File: config.mk
export PLATFORM = asap7
export DESIGN_NAME = fft_stage_scheduler_flat
export DESIGN_NICKNAME = d
export VERILOG_FILES = /design/src/rtl/fft_stage_scheduler_if.sv /design/src/rtl/fft_stage_scheduler.sv /design/src/flat_wrapper.sv
export SDC_FILE = /design/constraint.sdc
export NUM_CORES = 1
export LEC_CHECK = 0
export BUFFER_PORTS_ARGS = -buffer_cell BUFx2_ASAP7_75t_R
export CAP_MARGIN = 0
export CORE_ASPECT_RATIO = 1.5
export CORE_MARGIN = 2
export CORE_UTILIZATION = 55
export CORNER = BC
export CTS_CLUSTER_DIAMETER = 50
export DETAILED_ROUTE_END_ITERATION = 16
export PLACE_DENSITY = 0.89
export SYNTH_ARGS = -nofsm -noshare
export SYNTH_HDL_FRONTEND = slang
export SYNTH_SLANG_ARGS = --single-unit
File: constraint.sdc
# times in ps, capacitances in fF
create_clock -name clk -period 500 [get_ports clk]
set_clock_uncertainty 5 [all_clocks]
set_input_delay 75 -clock clk [delete_from_list [all_inputs] [get_ports clk]]
set_output_delay 75 -clock clk [all_outputs]
set_load 5 [all_outputs]
File: src/rtl/fft_stage_scheduler_if.sv
// Handshake bundle between the FFT stage scheduler, the frame loader, the
// per-stage address controller and the result consumer.
interface fft_stage_scheduler_if #(
    parameter int SIZE = 4
);
    logic            frame_valid;
    logic            frame_ready;
    logic            stage_start;
    logic [SIZE-1:0] stage_idx;
    logic [SIZE-1:0] tw_shift;
    logic            stage_done;
    logic            result_valid;
    logic            result_bank;
    logic            result_ready;

    modport master (
        input  frame_valid, stage_done, result_ready,
        output frame_ready, stage_start, stage_idx, tw_shift,
               result_valid, result_bank
    );

    modport slave (
        output frame_valid, stage_done, result_ready,
        input  frame_ready, stage_start, stage_idx, tw_shift,
               result_valid, result_bank
    );
endinterface

File: src/rtl/fft_stage_scheduler.sv
// Frame-level stage sequencer for the in-place radix-2 FFT with ping-pong banks.
// Optional per-stage watchdog enabled by defining FFT_STAGE_TIMEOUT_EN.
module fft_stage_scheduler #(
    parameter int N       = 16,
    parameter int SIZE    = 4,
    parameter int TIMEOUT = 64
) (
    input  logic                 clk,
    input  logic                 rst_n,
    fft_stage_scheduler_if.master bus,
    output logic                 rd_bank,
    output logic                 wr_bank,
    output logic                 busy,
    output logic [7:0]           frame_cnt,
    output logic                 timeout_err
);

    if (N != (1 << SIZE) || TIMEOUT < 1) begin : g_bad_cfg
        $error("fft_stage_scheduler: N must equal 2**SIZE and TIMEOUT must be positive");
    end

    localparam logic [SIZE-1:0] LAST_STAGE = SIZE'(SIZE - 1);

    typedef enum logic [4:0] {
        IDLE    = 5'b00001,
        ISSUE   = 5'b00010,
        WAIT    = 5'b00100,
        ADVANCE = 5'b01000,
        RESULT  = 5'b10000
    } state_e;

    state_e          state_q, state_d;
    logic [SIZE-1:0] stage_idx_q, stage_idx_d;
    logic            rd_bank_q, rd_bank_d;
    logic [7:0]      frame_cnt_q, frame_cnt_d;
    logic            stage_start_q, stage_start_d;
    logic            result_valid_q, result_valid_d;
    logic            result_bank_q, result_bank_d;
    logic            busy_q, busy_d;

`ifdef FFT_STAGE_TIMEOUT_EN
    localparam int CNT_W = $clog2(TIMEOUT + 1);
    logic [CNT_W-1:0] wait_cnt_q, wait_cnt_d;
    logic             timeout_err_q, timeout_err_d;
`endif

    always_comb begin
        state_d     = state_q;
        stage_idx_d = stage_idx_q;
        rd_bank_d   = rd_bank_q;
        frame_cnt_d = frame_cnt_q;
`ifdef FFT_STAGE_TIMEOUT_EN
        wait_cnt_d    = wait_cnt_q;
        timeout_err_d = timeout_err_q;
`endif
        case (state_q)
            IDLE: begin
                if (bus.frame_valid) begin
                    stage_idx_d = '0;
                    rd_bank_d   = 1'b0;
`ifdef FFT_STAGE_TIMEOUT_EN
                    timeout_err_d = 1'b0;
`endif
                    state_d     = ISSUE;
                end
            end
            ISSUE: begin
`ifdef FFT_STAGE_TIMEOUT_EN
                wait_cnt_d = '0;
`endif
                state_d = WAIT;
            end
            WAIT: begin
                if (bus.stage_done) begin
                    state_d = ADVANCE;
                end
`ifdef FFT_STAGE_TIMEOUT_EN
                // The TIMEOUT-th WAIT cycle without a done pulse aborts the frame.
                else if (wait_cnt_q == CNT_W'(TIMEOUT - 1)) begin
                    timeout_err_d = 1'b1;
                    state_d       = IDLE;
                end else begin
                    wait_cnt_d = wait_cnt_q + CNT_W'(1);
                end
`endif
            end
            ADVANCE: begin
                rd_bank_d = ~rd_bank_q;
                if (stage_idx_q == LAST_STAGE) begin
                    state_d = RESULT;
                end else begin
                    stage_idx_d = stage_idx_q + SIZE'(1);
                    state_d     = ISSUE;
                end
            end
            RESULT: begin
                if (bus.result_ready) begin
                    frame_cnt_d = frame_cnt_q + 8'd1;
                    state_d     = IDLE;
                end
            end
            default: state_d = IDLE;
        endcase

        // Registered outputs are decoded from the next state so they align with it.
        stage_start_d  = (state_d == ISSUE);
        result_valid_d = (state_d == RESULT);
        busy_d         = (state_d != IDLE);
        result_bank_d  = (state_d == RESULT) ? rd_bank_d : result_bank_q;
    end

    always_ff @(posedge clk) begin
        if (!rst_n) begin
            state_q        <= IDLE;
            stage_idx_q    <= '0;
            rd_bank_q      <= 1'b0;
            frame_cnt_q    <= 8'd0;
            stage_start_q  <= 1'b0;
            result_valid_q <= 1'b0;
            result_bank_q  <= 1'b0;
            busy_q         <= 1'b0;
`ifdef FFT_STAGE_TIMEOUT_EN
            wait_cnt_q     <= '0;
            timeout_err_q  <= 1'b0;
`endif
        end else begin
            state_q        <= state_d;
            stage_idx_q    <= stage_idx_d;
            rd_bank_q      <= rd_bank_d;
            frame_cnt_q    <= frame_cnt_d;
            stage_start_q  <= stage_start_d;
            result_valid_q <= result_valid_d;
            result_bank_q  <= result_bank_d;
            busy_q         <= busy_d;
`ifdef FFT_STAGE_TIMEOUT_EN
            wait_cnt_q     <= wait_cnt_d;
            timeout_err_q  <= timeout_err_d;
`endif
        end
    end

    assign bus.frame_ready  = (state_q == IDLE);
    assign bus.stage_start  = stage_start_q;
    assign bus.stage_idx    = stage_idx_q;
    assign bus.tw_shift     = LAST_STAGE - stage_idx_q;
    assign bus.result_valid = result_valid_q;
    assign bus.result_bank  = result_bank_q;

    assign rd_bank   = rd_bank_q;
    assign wr_bank   = ~rd_bank_q;
    assign busy      = busy_q;
    assign frame_cnt = frame_cnt_q;

`ifdef FFT_STAGE_TIMEOUT_EN
    assign timeout_err = timeout_err_q;
`else
    assign timeout_err = 1'b0;
`endif

endmodule

File: src/flat_wrapper.sv
// flat-port wrapper written by rule: the top's interface ports become plain ports
module fft_stage_scheduler_flat 
#(
    parameter int N       = 16,
    parameter int SIZE    = 4,
    parameter int TIMEOUT = 64
)
  (clk, rst_n, rd_bank, wr_bank, busy, frame_cnt, timeout_err, bus_frame_valid, bus_stage_done, bus_result_ready, bus_frame_ready, bus_stage_start, bus_stage_idx, bus_tw_shift, bus_result_valid, bus_result_bank);
  fft_stage_scheduler_if #(.SIZE(SIZE)) bus_i ();
  input  logic clk;
  input  logic rst_n;
  output logic rd_bank;
  output logic wr_bank;
  output logic busy;
  output logic [7:0] frame_cnt;
  output logic timeout_err;
  input wire logic [$bits(bus_i.frame_valid)-1:0] bus_frame_valid;
  input wire logic [$bits(bus_i.stage_done)-1:0] bus_stage_done;
  input wire logic [$bits(bus_i.result_ready)-1:0] bus_result_ready;
  output wire logic [$bits(bus_i.frame_ready)-1:0] bus_frame_ready;
  output wire logic [$bits(bus_i.stage_start)-1:0] bus_stage_start;
  output wire logic [$bits(bus_i.stage_idx)-1:0] bus_stage_idx;
  output wire logic [$bits(bus_i.tw_shift)-1:0] bus_tw_shift;
  output wire logic [$bits(bus_i.result_valid)-1:0] bus_result_valid;
  output wire logic [$bits(bus_i.result_bank)-1:0] bus_result_bank;
  assign bus_i.frame_valid = bus_frame_valid;
  assign bus_i.stage_done = bus_stage_done;
  assign bus_i.result_ready = bus_result_ready;
  assign bus_frame_ready = bus_i.frame_ready;
  assign bus_stage_start = bus_i.stage_start;
  assign bus_stage_idx = bus_i.stage_idx;
  assign bus_tw_shift = bus_i.tw_shift;
  assign bus_result_valid = bus_i.result_valid;
  assign bus_result_bank = bus_i.result_bank;
  fft_stage_scheduler #(.N(N), .SIZE(SIZE), .TIMEOUT(TIMEOUT)) u_core (.clk(clk), .rst_n(rst_n), .bus(bus_i), .rd_bank(rd_bank), .wr_bank(wr_bank), .busy(busy), .frame_cnt(frame_cnt), .timeout_err(timeout_err));
endmodule
# Word level (Yosys, flattened, before mapping)
# Index checks and enable logic that the tools add are counted.
[totals]
output_inout_bits = 24
word_cells = 36
register_bits = 22
input_bits = 5
[classes]
addsub = 3
n_mux = 10
n_bitwise = 1
n_reduce_logical = 3
n_eq_ne = 11
[op_table]
columns = ["cell", "count"]
rows = [
  ["5-bit one-hot mux with 5 select lines", 1],
  ["5-bit 2-to-1 mux", 4],
  ["5-bit by 2-bit equality test with 1-bit output, second input constant", 2],
  ["5-bit equality test, second input constant", 2],
  ["8-bit by 1-bit adder with 8-bit output, second input constant", 1],
  ["4-bit 2-to-1 mux", 2],
  ["4-bit one-hot mux with 2 select lines", 1],
  ["5-bit by 1-bit equality test with 1-bit output, second input constant", 1],
  ["5-bit by 3-bit equality test with 1-bit output, second input constant", 1],
  ["5-bit by 4-bit equality test with 1-bit output, second input constant", 1],
  ["5-bit by 1-bit != test with 1-bit output, second input constant", 1],
  ["4-bit by 1-bit adder with 4-bit output, second input constant", 1],
  ["4-bit by 2-bit equality test with 1-bit output, second input constant", 1],
  ["2-bit != test, second input constant", 2],
  ["2-bit by 4-bit subtractor with 4-bit output, first input constant", 1],
  ["3-bit AND reduction", 1],
  ["1-bit one-hot mux with 2 select lines", 1],
  ["2-bit AND reduction", 1],
  ["2-bit nonzero test", 1],
  ["1-bit 2-to-1 mux", 1],
  ["1-bit inverter", 1],
]

# Longest topological paths before layout
[depth]
ltp_word = 4
depth_mapped = 7
depth_no_buf = 5

# Worst setup path after synthesis
# No wires, ideal clock.
[synth_path]
path_type = "input port to flip-flop"
start = "input bus_result_ready"
end = "register u_core.frame_cnt_q[6], in the netlist u_core.frame_cnt[6]"
setup_slack_ps = 275.7
cell_stages = 6
arrival_ps = 204.1
required_time_ps = 479.8
path_buffers = 1
cell_sequence = "INVx1 > OR5x1 > BUFx3 > OR5x1 > OAI21x1 > AND3x2"
[synth_via]
elab_chain_len = 1
[synth_rtl]
columns = ["item", "line", "text"]
rows = [
  ["from (decl)", "flat_wrapper.sv:19", "input wire logic [$bits(bus_i.result_ready)-1:0] bus_result_ready;"],
  ["2-bit AND reduction (no source line)", "--", ""],
  ["to (signal assigned)", "fft_stage_scheduler.sv:130", "frame_cnt_q <= frame_cnt_d;"],
  ["to (decl)", "fft_stage_scheduler.sv:35", "logic [7:0] frame_cnt_q, frame_cnt_d;"],
]
# Every way passes these cells.
# A chain may end at the register's enable or synchronous reset.

# Worst setup path after layout
[layout_path]
start = "register u_core.state_q[1]"
end = "output bus_frame_ready"
[layout_via]
elab_chain_len = 1
[layout_rtl]
columns = ["item", "line", "text"]
rows = [
  ["from (decl)", "fft_stage_scheduler.sv:32", "state_e state_q, state_d;"],
  ["from (signal assigned)", "fft_stage_scheduler.sv:127", "state_q <= state_d;"],
  ["5-bit by 1-bit equality test with 1-bit output", "fft_stage_scheduler.sv:142", "assign bus.frame_ready = (state_q == IDLE);"],
  ["to (decl)", "flat_wrapper.sv:20", "output wire logic [$bits(bus_i.frame_ready)-1:0] bus_frame_ready;"],
]
# Every way passes these cells.

==> flow_summary_export.csv <==
group,metric,value,unit
status,status,"completed",
setup_path,worstSetupPathType,"flip-flop to primary output",
setup_path,required,420,ps
setup_path,cp-start-kind,"flip-flop",
setup_path,startpoint,"u_core.state_q[1]$_SDFF_PN0_",
place,dp_hpwl,253.2,um
synth,synth_fa_ha_area_share,0,%
power_and_ir_drop,powerDensity,5997,nW/um2
synth,synth_nets,133,
drt,wirelength,309,um
clock_network,postCtsHoldBufs,0,
setup_path,critPathBufInv,2,
die,initial_core_util,58.45,%
layout,syn_to_final_growth,18.17,%
timing,rsz0062_at_grt,"false",
clock_network,cts_buffers,3,
setup_path,cp_cell_sequence,"NAND3x2 -> OR3x1 -> INVx1 -> BUFx2",
timing,min_period_over_period,50.37,%
drt,drc,0,
worst_hold_path,hp-class,"flip-flop to flip-flop",
timing,finalSetupViolations,0,
layout,drive_gt1_share,38.67,%
timing,slew_headroom,80.60,%
drt,dr.pass1.iters,4,
synth,synth-seq-area-share,37.66,%
timing,tns,0,ps
drt,drtIter0Drc,33,
layout,fillCellCount,140,
power_and_ir_drop,vdd_drop_max,0.003124,V
drt,vias_per_cell,5.878,
global_route,grt_util_all_layers,4.609,%
synth,avgSynthCellArea,0.1210,um2
synth,synth_comb_area_leader,"simple AND/OR/NAND/NOR gates",
timing,tightestPinTransition,62.08,ps
synth,synthSimpleGateAreaFrac,27.40,%
die,placementRows,23,
power_and_ir_drop,total_leakage_power,11.62,nW
global_route,grt_util_m4,2.375,%
clock_network,cts.sinks,20,
job,max_cap_violations,0,
synth,synth.yosys.warnings,1,
synth,ys_types,27,
die,core,26.49,um2
layout,nNetsFinal,157,
power_and_ir_drop,totalPowerFinal,109.7,uW
setup_path,r2r_start,"u_core.state_q[1]$_SDFF_PN0_",
timing,hold_viol_final,0,
die,die_x,8.332,um
clock_network,clock_latency,34,ps
clock_network,post_cts_resize_count,0,
clock_network,cts-root-buf,"BUFx2",
global_route,busiest_layer,"M3",
setup_path,arrival,172,ps
setup_path,critPathSlowestCell,"DFFHQNx1",
synth,ys_seq_elements,20,
global_route,grt_use_m3,9.764,%
synth,yosysTopAreaCellShare,37.66,%
clock_network,postCtsSetupBuffers,0,
global_route,grt_use_m2,8.424,%
synth,yosys.area.top_type,"DFFHQNx1",
layout,multi_input_area,7.800,um2
setup_path,critical-path-top-delay-family,"flip-flops",
synth,synth_compound_area_share,17.70,%
synth,syn_area,15.48,um2
setup_path,end_kind,"primary output",
synth,synthTopCellsByArea,"DFFHQNx1 (38%), AND2x2 (7.3%), INVx1 (7.1%), OAI21x1 (6.8%), AND3x1 (5.1%)",
place,place.port_buffers,27,
worst_hold_path,min-delay-start,"u_core.frame_cnt[6]$_SDFFE_PN0P_",
global_route,grt_overflow,0,
layout,num_antenna_cells,0,
layout,register_area,5.832,um2
clock_network,cts_tree,"built",
timing,slew_viol_final,0,
die,die-area,87.47,um2
drt,avgRoutedWirePerCell,1.577,um
drt,via_count,1152,
clock_network,clock_path_buffers,2,
global_route,grt_max_degree,18,
die,die_h,10.50,um
place,gp_congestion,0.5450,
clock_network,htreeDepth,1,
drt,ant_nets,0,
global_route,grt_pass1_vias,1128,
setup_path,path_max_fanout,8,
die,ios,29,
synth,synth_xor_area_share,5.273,%
timing,finalCriticalPeriod,251.9,ps
global_route,grt_pass1_wl,528,um
timing,max_freq,3970,MHz
clock_network,path_clk_slew,25,ps
synth,synthCells,128,
setup_path,max_stage_delay,62,ps
sequential cells by signal, indices dropped and copies added (netlist names):
signal,count
u_core.state_q,5
u_core.busy,1
u_core.rd_bank,1
u_core.frame_cnt,8
u_core.bus.result_bank,1
u_core.bus.stage_idx,4
placed cells by master, fill, tap and decap left out:
master,n
AND2x2,13
AND5x1,1
AO221x1,1
AO21x1,4
XNOR2x1,1
INVx1,25
AND3x1,9
AND3x2,1
AOI21x1,2
TIELOx1,1
NAND2x1,4
OA211x2,3
OR5x1,2
DFFHQNx1,20
OR3x1,6
OR4x1,2
BUFx2,30
OAI21x1,9
OA21x2,6
NOR2x1,1
XOR2x2,2
AND4x1,4
NAND3x2,1
XNOR2x2,2
layer usage:
| metal | wire [um] | part of all wire (%) |
|---|---|---|
| M3 | 163 | 53 |
| M7 | 0 | 0 |
| M6 | 0 | 0 |
| M5 | 13 | 4.2 |
| M4 | 33 | 11 |
| M2 | 99 | 32 |
through the flow:
stage	std cells	cell area (um2)	setup slack, ps	utilization [%]	hold WS [ps]
floorplan	128	15.48	275.7	-	41.43
global placement	193	18.08	255.1	68.24	42.92
detailed placement	193	18.08	252.3	68.24	44.27
CTS	196	18.30	249.8	69.07	44.72
global route	196	18.30	244.5	69.07	44.66
finish	196	18.30	248.1	69.07	44.53
worst paths after layout:
kind / to / slack [ps] / cells after the start
hold / removal: u_core.frame_cnt[6]$_SDFFE_PN0P_ / 45 / 2
hold reg to reg: u_core.frame_cnt[6]$_SDFFE_PN0P_ / 45 / 2
setup reg to reg: u_core.frame_cnt[6]$_SDFFE_PN0P_ / 279 / 5
setup / recovery: bus_frame_ready / 248 / 4
cells by family (layout without fill, tap and decap cells):
| family | count (synthesis) | count (layout) |
|---|---|---|
| AOI/OAI and AO/OA | 25 | 25 |
| DFF | 20 | 20 |
| buffers and inverters | 33 | 55 |
| and+or+nand+nor | 44 | 44 |
| xor gates and xnor gates | 5 | 5 |
| other | 1 | 1 |
area by class of cell:
type	count	area share (%)
clock buffer	3	1.195
inverter	25	5.976
multi-input combinational	74	42.63
sequential	20	31.87
tap	46	7.331
tie	1	0.2390
timing repair buffer	27	10.76
where the power goes:
part	internal (mW)	leakage (nW)	switching [mW]	total (mW)
Combinational	0.00894	8.23	0.0105	0.0194
Clock	0.00824	0.130	0.0180	0.0262
Sequential	0.0619	3.27	0.00222	0.0641
Total	0.0791	11.6	0.0307	0.110
worst register-to-register path: cells and delay by family (launching register included):
family,cells,stage delay (ps)
DFF,1,64
and+or+nand+nor,4,133
AOI/OAI and AO/OA,1,12
synth_stat cells:
| library cell | instances |
|---|---|
| AND2x2 | 13 |
| AND3x1 | 9 |
| AND3x2 | 1 |
| AND4x1 | 4 |
| AND5x1 | 1 |
| AO21x1 | 4 |
| AO221x1 | 1 |
| AOI21x1 | 2 |
| BUFx2 | 5 |
| BUFx3 | 1 |
| BUFx4f | 1 |
| BUFx6f | 1 |
| DFFHQNx1 | 20 |
| INVx1 | 25 |
| NAND2x1 | 4 |
| NAND3x2 | 1 |
| NOR2x1 | 1 |
| OA211x2 | 3 |
| OA21x2 | 6 |
| OAI21x1 | 9 |
| OR3x1 | 6 |
| OR4x1 | 2 |
| OR5x1 | 2 |
| TIELOx1 | 1 |
| XNOR2x1 | 1 |
| XNOR2x2 | 2 |
| XOR2x2 | 2 |
Power figures use the tool's default switching activity.
